**config.mk**
```make
export PLATFORM = ihp-sg13g2
export DESIGN_NAME = vga_writer_flat
export DESIGN_NICKNAME = d
export VERILOG_FILES = /design/src/rtl/vga_writer_if.sv /design/src/rtl/vga_writer.sv /design/src/flat_wrapper.sv
export SDC_FILE = /design/constraint.sdc
export NUM_CORES = 1
export LEC_CHECK = 0
export BUFFER_PORTS_ARGS = -buffer_cell sg13g2_buf_2
export CAP_MARGIN = 30
export CORE_MARGIN = 20
export CORE_UTILIZATION = 59
export DETAILED_ROUTE_END_ITERATION = 12
export MAX_ROUTING_LAYER = Metal4
export PLACE_DENSITY_LB_ADDON = 0.2
export SLEW_MARGIN = 10
export SYNTH_ARGS = -nofsm -noshare
export SYNTH_HDL_FRONTEND = slang
export SYNTH_SLANG_ARGS = --single-unit
```
**constraint.sdc**
```tcl
create_clock -name vga_clk -period 2.3 [get_ports vga_clk]
set_input_delay 0.115 -clock vga_clk [delete_from_list [all_inputs] [get_ports vga_clk]]
set_output_delay 0.115 -clock vga_clk [all_outputs]
set_load 0.1 [all_outputs]
```
**src/rtl/vga_writer_if.sv**
```systemverilog
// ---------------------------------------------------------------------------
// vga_writer_if : frame-FIFO read port and VGA pin bundle for vga_writer.  Rev 1.0
// ---------------------------------------------------------------------------
`default_nettype none

interface vga_writer_if;
  logic [11:0] fifo_q;
  logic        fifo_empty;
  logic        fifo_rd;
  logic [3:0]  vga_r;
  logic [3:0]  vga_g;
  logic [3:0]  vga_b;
  logic        hsync;
  logic        vsync;
  logic        de;
  logic        frame_start;
  logic        underflow;

  modport master (
    input  fifo_q, fifo_empty,
    output fifo_rd, vga_r, vga_g, vga_b, hsync, vsync, de, frame_start, underflow
  );

  modport slave (
    output fifo_q, fifo_empty,
    input  fifo_rd, vga_r, vga_g, vga_b, hsync, vsync, de, frame_start, underflow
  );
endinterface

`default_nettype wire

```
**src/rtl/vga_writer.sv**
```systemverilog
// ---------------------------------------------------------------------------
// vga_writer : VGA sync generator + FIFO pixel scan-out; option VGA_WRITER_TEST_PATTERN_EN.
// Rev 1.0
// ---------------------------------------------------------------------------
`default_nettype none

module vga_writer #(
  parameter logic [11:0] h_disp      = 12'd640,
  parameter logic [11:0] h_fporch    = 12'd16,
  parameter logic [11:0] h_sync      = 12'd96,
  parameter logic [11:0] h_bporch    = 12'd48,
  parameter logic [11:0] v_disp      = 12'd480,
  parameter logic [11:0] v_fporch    = 12'd10,
  parameter logic [11:0] v_sync      = 12'd2,
  parameter logic [11:0] v_bporch    = 12'd33,
  parameter logic        hs_polarity = 1'b0,
  parameter logic        vs_polarity = 1'b0
) (
  input  wire logic     vga_clk,
  input  wire logic     reset,
`ifdef VGA_WRITER_TEST_PATTERN_EN
  input  wire logic     test_pattern,
`endif
  vga_writer_if.master  vif
);

  localparam logic [11:0] H_ACT_BEG = h_sync + h_bporch;
  localparam logic [11:0] H_ACT_END = H_ACT_BEG + h_disp;
  localparam logic [11:0] H_TOT     = H_ACT_END + h_fporch;
  localparam logic [11:0] H_LAST    = H_TOT - 12'd1;
  localparam logic [11:0] V_ACT_BEG = v_sync + v_bporch;
  localparam logic [11:0] V_ACT_END = V_ACT_BEG + v_disp;
  localparam logic [11:0] V_TOT     = V_ACT_END + v_fporch;
  localparam logic [11:0] V_LAST    = V_TOT - 12'd1;

  logic [11:0] h_cnt;
  logic [11:0] v_cnt;
  logic        act;
  logic        tp;

  logic        s1_hs;
  logic        s1_vs;
  logic        s1_act;
  logic        s1_miss;
  logic        s1_tp;
  logic [2:0]  s1_bar;

  logic [11:0] rgb;
  logic        hs_out;
  logic        vs_out;
  logic        de_out;
  logic        fs_out;
  logic        uf_out;

`ifdef VGA_WRITER_TEST_PATTERN_EN
  localparam logic [11:0] BAR_W = h_disp >> 3;
  logic [11:0] h_pix;
  logic [11:0] bar_full;
  assign tp       = test_pattern;
  assign h_pix    = h_cnt - H_ACT_BEG;
  assign bar_full = h_pix / BAR_W;
`else
  assign tp = 1'b0;
`endif

  always_ff @(posedge vga_clk or negedge reset) begin
    if (!reset) begin
      h_cnt <= '0;
      v_cnt <= '0;
    end else if (h_cnt == H_LAST) begin
      h_cnt <= '0;
      v_cnt <= (v_cnt == V_LAST) ? 12'd0 : v_cnt + 12'd1;
    end else begin
      h_cnt <= h_cnt + 12'd1;
    end
  end

  assign act = (h_cnt >= H_ACT_BEG) && (h_cnt < H_ACT_END) &&
               (v_cnt >= V_ACT_BEG) && (v_cnt < V_ACT_END);

  // Gated on reset so no read escapes while the FIFO is being flushed.
  assign vif.fifo_rd = reset & act & ~vif.fifo_empty & ~tp;

  always_ff @(posedge vga_clk or negedge reset) begin
    if (!reset) begin
      s1_hs   <= ~hs_polarity;
      s1_vs   <= ~vs_polarity;
      s1_act  <= 1'b0;
      s1_miss <= 1'b0;
      s1_tp   <= 1'b0;
      s1_bar  <= 3'd0;
    end else begin
      s1_hs   <= (h_cnt < h_sync) ? hs_polarity : ~hs_polarity;
      s1_vs   <= (v_cnt < v_sync) ? vs_polarity : ~vs_polarity;
      s1_act  <= act;
      s1_miss <= act & vif.fifo_empty & ~tp;
      s1_tp   <= tp;
`ifdef VGA_WRITER_TEST_PATTERN_EN
      s1_bar  <= bar_full[2:0];
`else
      s1_bar  <= 3'd0;
`endif
    end
  end

  // fifo_q carries the word read one cycle earlier, lining up with stage 1.
  always_ff @(posedge vga_clk or negedge reset) begin
    if (!reset) begin
      rgb    <= 12'h000;
      hs_out <= ~hs_polarity;
      vs_out <= ~vs_polarity;
      de_out <= 1'b0;
      fs_out <= 1'b0;
      uf_out <= 1'b0;
    end else begin
      hs_out <= s1_hs;
      vs_out <= s1_vs;
      de_out <= s1_act;
      fs_out <= (h_cnt == 12'd0) && (v_cnt == 12'd0);
      if (s1_act && s1_tp)
        rgb <= {{4{s1_bar[2]}}, {4{s1_bar[1]}}, {4{s1_bar[0]}}};
      else if (s1_act && !s1_miss)
        rgb <= vif.fifo_q;
      else
        rgb <= 12'h000;
      if (s1_miss)
        uf_out <= 1'b1;
      else if (fs_out)
        uf_out <= 1'b0;
    end
  end

  assign vif.vga_r       = rgb[11:8];
  assign vif.vga_g       = rgb[7:4];
  assign vif.vga_b       = rgb[3:0];
  assign vif.hsync       = hs_out;
  assign vif.vsync       = vs_out;
  assign vif.de          = de_out;
  assign vif.frame_start = fs_out;
  assign vif.underflow   = uf_out;

endmodule

`default_nettype wire
```
**src/flat_wrapper.sv**
```systemverilog
// flat-port wrapper written by rule: the top's interface ports become plain ports
module vga_writer_flat 
#(
  parameter logic [11:0] h_disp      = 12'd640,
  parameter logic [11:0] h_fporch    = 12'd16,
  parameter logic [11:0] h_sync      = 12'd96,
  parameter logic [11:0] h_bporch    = 12'd48,
  parameter logic [11:0] v_disp      = 12'd480,
  parameter logic [11:0] v_fporch    = 12'd10,
  parameter logic [11:0] v_sync      = 12'd2,
  parameter logic [11:0] v_bporch    = 12'd33,
  parameter logic        hs_polarity = 1'b0,
  parameter logic        vs_polarity = 1'b0
)
  (vga_clk, reset, vif_fifo_q, vif_fifo_empty, vif_fifo_rd, vif_vga_r, vif_vga_g, vif_vga_b, vif_hsync, vif_vsync, vif_de, vif_frame_start, vif_underflow);
  vga_writer_if vif_i ();
  input  wire logic vga_clk;
  input  wire logic reset;
  input wire logic [$bits(vif_i.fifo_q)-1:0] vif_fifo_q;
  input wire logic [$bits(vif_i.fifo_empty)-1:0] vif_fifo_empty;
  output wire logic [$bits(vif_i.fifo_rd)-1:0] vif_fifo_rd;
  output wire logic [$bits(vif_i.vga_r)-1:0] vif_vga_r;
  output wire logic [$bits(vif_i.vga_g)-1:0] vif_vga_g;
  output wire logic [$bits(vif_i.vga_b)-1:0] vif_vga_b;
  output wire logic [$bits(vif_i.hsync)-1:0] vif_hsync;
  output wire logic [$bits(vif_i.vsync)-1:0] vif_vsync;
  output wire logic [$bits(vif_i.de)-1:0] vif_de;
  output wire logic [$bits(vif_i.frame_start)-1:0] vif_frame_start;
  output wire logic [$bits(vif_i.underflow)-1:0] vif_underflow;
  assign vif_i.fifo_q = vif_fifo_q;
  assign vif_i.fifo_empty = vif_fifo_empty;
  assign vif_fifo_rd = vif_i.fifo_rd;
  assign vif_vga_r = vif_i.vga_r;
  assign vif_vga_g = vif_i.vga_g;
  assign vif_vga_b = vif_i.vga_b;
  assign vif_hsync = vif_i.hsync;
  assign vif_vsync = vif_i.vsync;
  assign vif_de = vif_i.de;
  assign vif_frame_start = vif_i.frame_start;
  assign vif_underflow = vif_i.underflow;
  vga_writer #(.h_disp(h_disp), .h_fporch(h_fporch), .h_sync(h_sync), .h_bporch(h_bporch), .v_disp(v_disp), .v_fporch(v_fporch), .v_sync(v_sync), .v_bporch(v_bporch), .hs_polarity(hs_polarity), .vs_polarity(vs_polarity)) u_core (.vga_clk(vga_clk), .reset(reset), .vif(vif_i));
endmodule
```
Word level (Yosys, flattened, before mapping)
Cells that the tools add are included.
{"block": "classes", "order_cmp": 6, "reduce_logical": 9, "bitwise": 4, "shifts": 0, "n_mul": 0, "n_addsub": 2, "n_mux": 7, "n_div": 0, "eq_ne": 2}
{"cell": "12-bit two-way mux", "count": 3}
{"cell": "12-bit by 1-bit adder with 12-bit output, second input constant", "count": 2}
{"cell": "12-bit by 10-bit == test with 1-bit output, second input constant", "count": 2}
{"cell": "12-bit zero test", "count": 2}
{"cell": "12-bit by 10-bit < comparator with 1-bit output, second input constant", "count": 2}
{"cell": "12-bit by 6-bit >= comparator with 1-bit output, second input constant", "count": 1}
{"cell": "12-bit by 8-bit >= comparator with 1-bit output, second input constant", "count": 1}
{"cell": "12-bit by 2-bit < comparator with 1-bit output, second input constant", "count": 1}
{"cell": "12-bit by 7-bit < comparator with 1-bit output, second input constant", "count": 1}
{"cell": "1-bit logical AND", "count": 5}
{"cell": "1-bit two-way mux", "count": 4}
{"cell": "1-bit bitwise AND", "count": 3}
{"cell": "2-bit nonzero test", "count": 1}
{"cell": "1-bit zero test", "count": 1}
{"cell": "1-bit NOT", "count": 1}
{"block": "totals", "in_bits": 15, "ram_bits": 0, "memories": 0, "latch_bits": 0, "reg_bits": 45, "romBits": 0}

Depth between registers and ports, before layout
Gate-level depths: netlist of the first run.
{"block": "logic_depth", "ltp_word": 6, "mapped_depth": 6, "mapped_depth_nobuf": 4}

Least setup slack after synthesis of the first run
OpenSTA, ideal clock, no wires.
{"block": "synth_timing", "kind": "register -> output", "startpoint": "register u_core.h_cnt[5]", "endpoint": "output vif_fifo_rd", "t_arrival_ns": 1.920, "path_stages_with_launch": 5, "n_path_buf": 0, "path_slack_ns": 0.265, "cell_sequence": "dfrbpq_1 -> or4_1 -> nand2_1 -> nand4_1 -> nor4_1"}
{"block": "synth_between", "elab_chain_len": 6, "elab_cells_between_ends": 7, "cone_classes": "order compare (2); bitwise (2); reduce/logical (3)"}
{"element": "start, declared", "line": "vga_writer.sv:36", "text": "logic [11:0] h_cnt;"}
{"element": "start signal, assigned", "line": "vga_writer.sv:74", "text": "h_cnt <= h_cnt + 12'd1;"}
{"element": "12-bit by 8-bit >= comparator with 1-bit output / 12-bit by 10-bit < comparator with 1-bit output (equally long branches)", "line": "vga_writer.sv:78", "text": "assign act = (h_cnt >= H_ACT_BEG) && (h_cnt < H_ACT_END) &&"}
{"element": "1-bit logical AND * (2 in a row)", "line": "vga_writer.sv:78"}
{"element": "1-bit logical AND *", "line": "vga_writer.sv:79", "text": "(v_cnt >= V_ACT_BEG) && (v_cnt < V_ACT_END);"}
{"element": "1-bit bitwise AND * (2 in a row)", "line": "vga_writer.sv:82", "text": "assign vif.fifo_rd = reset & act & ~vif.fifo_empty & ~tp;"}
{"element": "end, declared", "line": "flat_wrapper.sv:21", "text": "output wire logic [$bits(vif_i.fifo_rd)-1:0] vif_fifo_rd;"}
Every way passes the cells marked *; elsewhere a longest branch is shown, timed or not.

Final worst setup path of the first run
Same ends and word-level chain as after synthesis.

==> results of run 1 <==
## path summary, 6_finish.rpt
kind	from	end	slack, ns	cells past startpoint
setup reg to reg	u_core.h_cnt[0]	u_core.v_cnt[2]	0.81	6
setup / recovery	u_core.h_cnt[5]	vif_fifo_rd	0.70	5
max in group asynchronous	reset	u_core.s1_vs	1.48	4
min in group asynchronous	reset	u_core.v_cnt[1]	0.30	2
hold / removal	vif_fifo_q[6]	u_core.rgb[6]	0.04	2
hold reg to reg	u_core.s1_hs	u_core.vif.hsync	0.20	0
## state kept, by name (all words and copies together), names as in the netlist
| register | flops |
|---|---|
| u_core.vif.frame_start | 1 |
| u_core.vif.de | 1 |
| u_core.s1_vs | 1 |
| u_core.h_cnt | 12 |
| u_core.s1_act | 1 |
| u_core.rgb | 12 |
| u_core.v_cnt | 12 |
| u_core.s1_miss | 1 |
| u_core.s1_hs | 1 |
| u_core.vif.vsync | 1 |
| u_core.vif.hsync | 1 |
| u_core.vif.underflow | 1 |
## cell usage after synthesis, types with 2 or more instances
cell / instances
and3_1: 2
inv_1: 11
nand2b_1: 5
nor3_1: 8
and4_1: 5
a21oi_1: 2
nand3_1: 11
nor2b_1: 2
nand4_1: 8
nor4_1: 5
o21ai_1: 6
dfrbpq_1: 45
xnor2_1: 16
nand2_1: 9
buf_1: 3
and2_1: 18
nor2_1: 9
xor2_1: 2
a21o_1: 2
## cell families (layout without fill, tap and decap cells)
group / Yosys count / in the layout
buf+inv: 15 / 67
compound gates: 11 / 11
xor+xnor: 18 / 18
simple gates: 86 / 86
flops: 45 / 45
## report_power, final
group	switching, µW	total (µW)	internal [µW]
Sequential	0	1040	1040
Clock	160	308	148
Combinational	12.5	20.4	7.83
## routing by layer
metal	wire length [µm]	vias up	GRT usage, %
Metal1	-	736	-
Metal2	2740	621	14.5
Metal3	2530	24	8.80
Metal4	141	0	0
Metal5	0	-	-
## stage by stage
step	utilization (%)	hold slack, ns	worst slack (ns)	power (µW)	std cells
after floorplan	-	0.184	0.265	1050	175
after global placement	69.7	0.185	0.917	1070	215
after detailed placement	69.7	0.185	0.844	1070	215
after CTS	72.3	0.0326	0.702	1380	227
after global routing	72.3	0.0213	0.566	1410	227
final	72.3	0.0421	0.705	1370	227
## layout make-up
class,instances,area [µm²],share of cell area (%)
Sequential cell,45,2200,55.3
Timing Repair Buffer,44,377,9.46
Clock buffer,9,131,3.27
Multi-Input combinational cell,115,1200,30.1
Inverter,11,59.9,1.50
Clock inverter,3,16.3,0.409
## worst max-delay path, cell delays in order, from the launching register on
cell	delay, ns
dfrbpq_1	0.23
or4_1	0.24
nand2_1	0.05
nand4_1	0.22
nor4_1	0.24
buf_2	0.28
==> impl_metrics.yaml, run 1 <==
flow_run:
  maxCapViolations: 0
synthesis:
  synth_compound_area_share_pct: 3.10
  synth_ff_type: "dfrbpq_1"
  synthesis.area_mm2: 0.00351
  synth_xor_area_share_pct: 7.44
  synthMuxAreaShare_pct: 0
  synth_nets: 190
  yosys.area_share.simple_pct: 23.7
  yosys.area.top_type: "dfrbpq_1"
  yosys_warnings: 1
  yosys.area.top_type_share_pct: 62.8
  synthCells: 175
  synth_seq_area_share_pct: 62.8
  synthTopCellsByArea: "dfrbpq_1 63%, xnor2_1 6.6%, and2_1 4.7%"
  synth_comb_area_leader: "simple AND/OR/NAND/NOR gates"
  ys_ff_latch: 45
  syn_area_per_cell_um2: 20.1
  ys_types: 25
floorplanning:
  die_h_um: 117
  dieArea_mm2: 0.0137
  ios: 33
  rows: 19
  tapcell.inserted: 0
  die-width_um: 117
  core_area_mm2: 0.00552
  start_util_pct: 63.7
sta:
  drv_fanout: 0
  final_hold_viol_count: 0
  max_slew_margin_pct: 88.7
  setup_violations: 0
  drv_slew: 0
  fin_setup_tns_ns: 0
  period_share_pct: 69.4
  max_freq_mhz: 627
  rsz0062_at_grt: "false"
  finalClockSkew_ns: 0.00436
  finalCriticalPeriod_ns: 1.60
  tightest_slew_ns: 0.284
route:
  dr.pass1.iters: 4
  drcViolationCount: 0
  ant_nets: 0
  drtIter0Drc: 49
  routedWlPerCell_um: 23.8
  routed_wl_mm: 5.41
  vias: 1381
  vias_per_cell: 6.08
clock_network:
  clkLatencyLatePin_ns: 0.22
  cts_resized: 0
  hold_buffers: 0
  post-cts-setup-buffers: 0
  cts_sinks: 45
  htree_num_levels: 3
  cts-buffers-inserted: 9
  path_clk_slew_ns: 0.04
  cts_tree: "done"
  root_buffer: "buf_4"
  max-clock-path-buffers: 2
placement:
  place.gp.congestion: 0.652
  postPlaceCellArea_mm2: 0.00384
  numPortBuffers: 32
  hpwl_mm: 4.18
global_routing:
  grt_first_pass_wirelength_mm: 8.68
  grt.total_usage_pct: 7.86
  overflow: 0
  grt_pass1_vias: 1415
  grt_max_degree: 9
  antenna_found_initial: 0
outcome:
  outcome: "completed"
setup_path:
  crit_arrival_ns: 1.48
  critPathKind: "register to primary output"
  cp_max_fo: 8
  worst_setup_path_end_kind: "primary output"
  startpoint_type: "register"
  required_ns: 2.18
power_and_ir_drop:
  cellPowerDensity_mw_per_mm2: 342
  vdd_drop_max_mv: 2.05
  p_leak_uw: 0.120
finish:
  drive_gt1_share_pct: 18.5
  stdcell_area_mm2: 0.00399
  mostFrequentLayoutCells: "45 x dfrbpq_1, 32 x buf_2, 18 x and2_1, 16 x xnor2_1, 14 x inv_1"
  area_delta_synth_final_pct: 13.6
  num-nets-final: 241
  filler_cell_count: 235
  diodes: 0
  final_common_cell: "dfrbpq_1"
hold_path:
  hold_class: "primary input to register"
Note: power is estimated with default switching activity, not from simulation.
==> run 2, diff against run 1 <==
--- a/config.mk
+++ b/config.mk
@@ -8,7 +8,7 @@
 export BUFFER_PORTS_ARGS = -buffer_cell sg13g2_buf_2
 export CAP_MARGIN = 30
 export CORE_MARGIN = 20
-export CORE_UTILIZATION = 59
+export CORE_UTILIZATION = 50
 export DETAILED_ROUTE_END_ITERATION = 12
 export MAX_ROUTING_LAYER = Metal4
 export PLACE_DENSITY_LB_ADDON = 0.2
==> constraint.sdc (replaced) <==
create_clock -name vga_clk -period 1.33 [get_ports vga_clk]
set_input_delay 0.0665 -clock vga_clk [delete_from_list [all_inputs] [get_ports vga_clk]]
set_output_delay 0.0665 -clock vga_clk [all_outputs]
set_load 0.1 [all_outputs]
==> impl_metrics.yaml, run 2 (same netlist as run 1, synthesis figures left out) <==
placement:
  numPortBuffers: 32
  post-place-ws_ns: 0.0645
  postPlaceCellArea_mm2: 0.00389
  hpwl_mm: 4.13
  place.gp.congestion: 0.638
  dp.cells: 219
route:
  dr_wl_metal4_um: 67
  vias_per_cell: 5.88
  maxUsedRoutingLayer: "Metal4"
  routed_wl_mm: 6.02
  wl_metal2_mm: 3.48
  routedWlPerCell_um: 24.1
  drtIter0Drc: 81
  dr.pass1.iters: 4
  wl_metal3_mm: 2.47
  drcViolationCount: 0
  ant_nets: 0
  vias: 1470
power_and_ir_drop:
  power_frac_clock_pct: 23.8
  combPwrFrac_pct: 2.5
  vdd_drop_max_mv: 3.91
  seqPwrFrac_pct: 73.8
  p_int_uw: 2110
  swShare_pct: 13.3
  total_power_uw: 2430
  cellPowerDensity_mw_per_mm2: 564
  p_leak_uw: 0.170
  switchingPower_uw: 324
hold_path:
  hold_class: "primary input to async pin"
sta:
  finalClockSkew_ns: 0.00822
  period_share_pct: 98.1
  tightest_slew_ns: 0.294
  rsz0062_at_grt: "true"
  max_freq_mhz: 767
  setup_violations: 0
  drv_fanout: 0
  finalCriticalPeriod_ns: 1.30
  setup_slack_ns: 0.0257
  hold_ws_ns: 0.0679
  final_hold_viol_count: 0
  drv_slew: 0
  max_slew_margin_pct: 88.3
clock_network:
  path_clk_slew_ns: 0.05
  max-clock-path-buffers: 2
  cts_sinks: 45
  cts_tree: "done"
  root_buffer: "buf_4"
  clkLatencyLatePin_ns: 0.23
  cts-buffers-inserted: 9
  htree_num_levels: 3
floorplanning:
  core_area_mm2: 0.00663
  start_util_pct: 53.0
  die_h_um: 124
  die-width_um: 124
  dieArea_mm2: 0.0153
  ios: 33
  rows: 21
  tapcell.inserted: 0
finish:
  filler_cell_count: 321
  final_common_cell: "dfrbpq_1"
  stdcell_area_mm2: 0.00431
  reg_top3: "u_core.h_cnt (12), u_core.rgb (12), u_core.v_cnt (12)"
  diodes: 0
  mostFrequentLayoutCells: "42 x dfrbpq_1, 33 x buf_2, 20 x buf_1, 18 x and2_1, 16 x xnor2_1"
  drive_gt1_share_pct: 19.6
  area_delta_synth_final_pct: 22.8
  num-nets-final: 261
  fin_cells: 250
setup_path:
  cp_max_fo: 8
  critPathKind: "register to primary output"
  worst_setup_path_end_kind: "primary output"
  required_ns: 1.26
  crit_arrival_ns: 1.24
  startpoint_type: "register"
global_routing:
  grt_first_pass_wirelength_mm: 9.50
  grt_pass1_vias: 1466
  grt_max_degree: 9
  overflow: 0
  grt.total_usage_pct: 7.84
  antenna_found_initial: 0
flow_run:
  maxCapViolations: 0
outcome:
  outcome: "completed"
run 2: routing by layer:
layer	vias up	track usage (%)
Metal5	-	-
Metal4	0	0
Metal3	14	7.90
Metal2	671	15.6
Metal1	785	-
run 2: worst max-delay path, cell delays in order, from the launching register on:
cell      delay, ns
dfrbpq_2       0.22
or4_1          0.24
nand2_2        0.04
nand4_1        0.10
buf_2          0.11
nor4_2         0.15
buf_8          0.15
run 2: layout make-up:
class,count,area [µm²],share of cell area (%)
Sequential cell,45,2210,51.2
Multi-Input combinational cell,115,1220,28.2
Timing Repair Buffer,64,659,15.3
Clock buffer,12,152,3.53
Inverter,11,59.9,1.39
Clock inverter,3,16.3,0.379
run 2: power groups by stage:
stage          combinational, µW  clock, µW  sequential [µW]
3_3_place_gp                34.2          0             1820
5_1_grt                     63.6        647             1790
2_1_floorplan              0.741          0             1820
6_report                    59.9        579             1790
4_1_cts                     59.5        594             1790
3_5_place_dp                35.7          0             1820
run 2: repair_timing:
action                                 CTS  global route
gates resized for setup                  2             3
endpoints found under the hold margin   13             0
hold buffers                            13             0
setup endpoints to repair                1             3
setup buffers                            1             2
pin swaps                                0             3
run 2: stage by stage:
stage                     utilization (%)  setup TNS [ns]
final                                65.1               0
after floorplan                         -         -0.0591
after CTS                            64.7               0
after detailed placement             58.6               0
after global placement               58.6               0
after global routing                 65.1         -0.0577
run 2: final timing paths:
check	startpoint	end	slack, ns	cells past startpoint
min	reset	u_core.v_cnt[6]	0.07	1
max	u_core.h_cnt[4]	vif_fifo_rd	0.03	6
min reg2reg	u_core.s1_hs	u_core.vif.hsync	0.20	0
min in group vga_clk	u_core.s1_hs	u_core.vif.hsync	0.20	0
max in group asynchronous	reset	u_core.s1_hs	0.74	3
max reg2reg	u_core.h_cnt[1]	u_core.v_cnt[2]	0.12	6
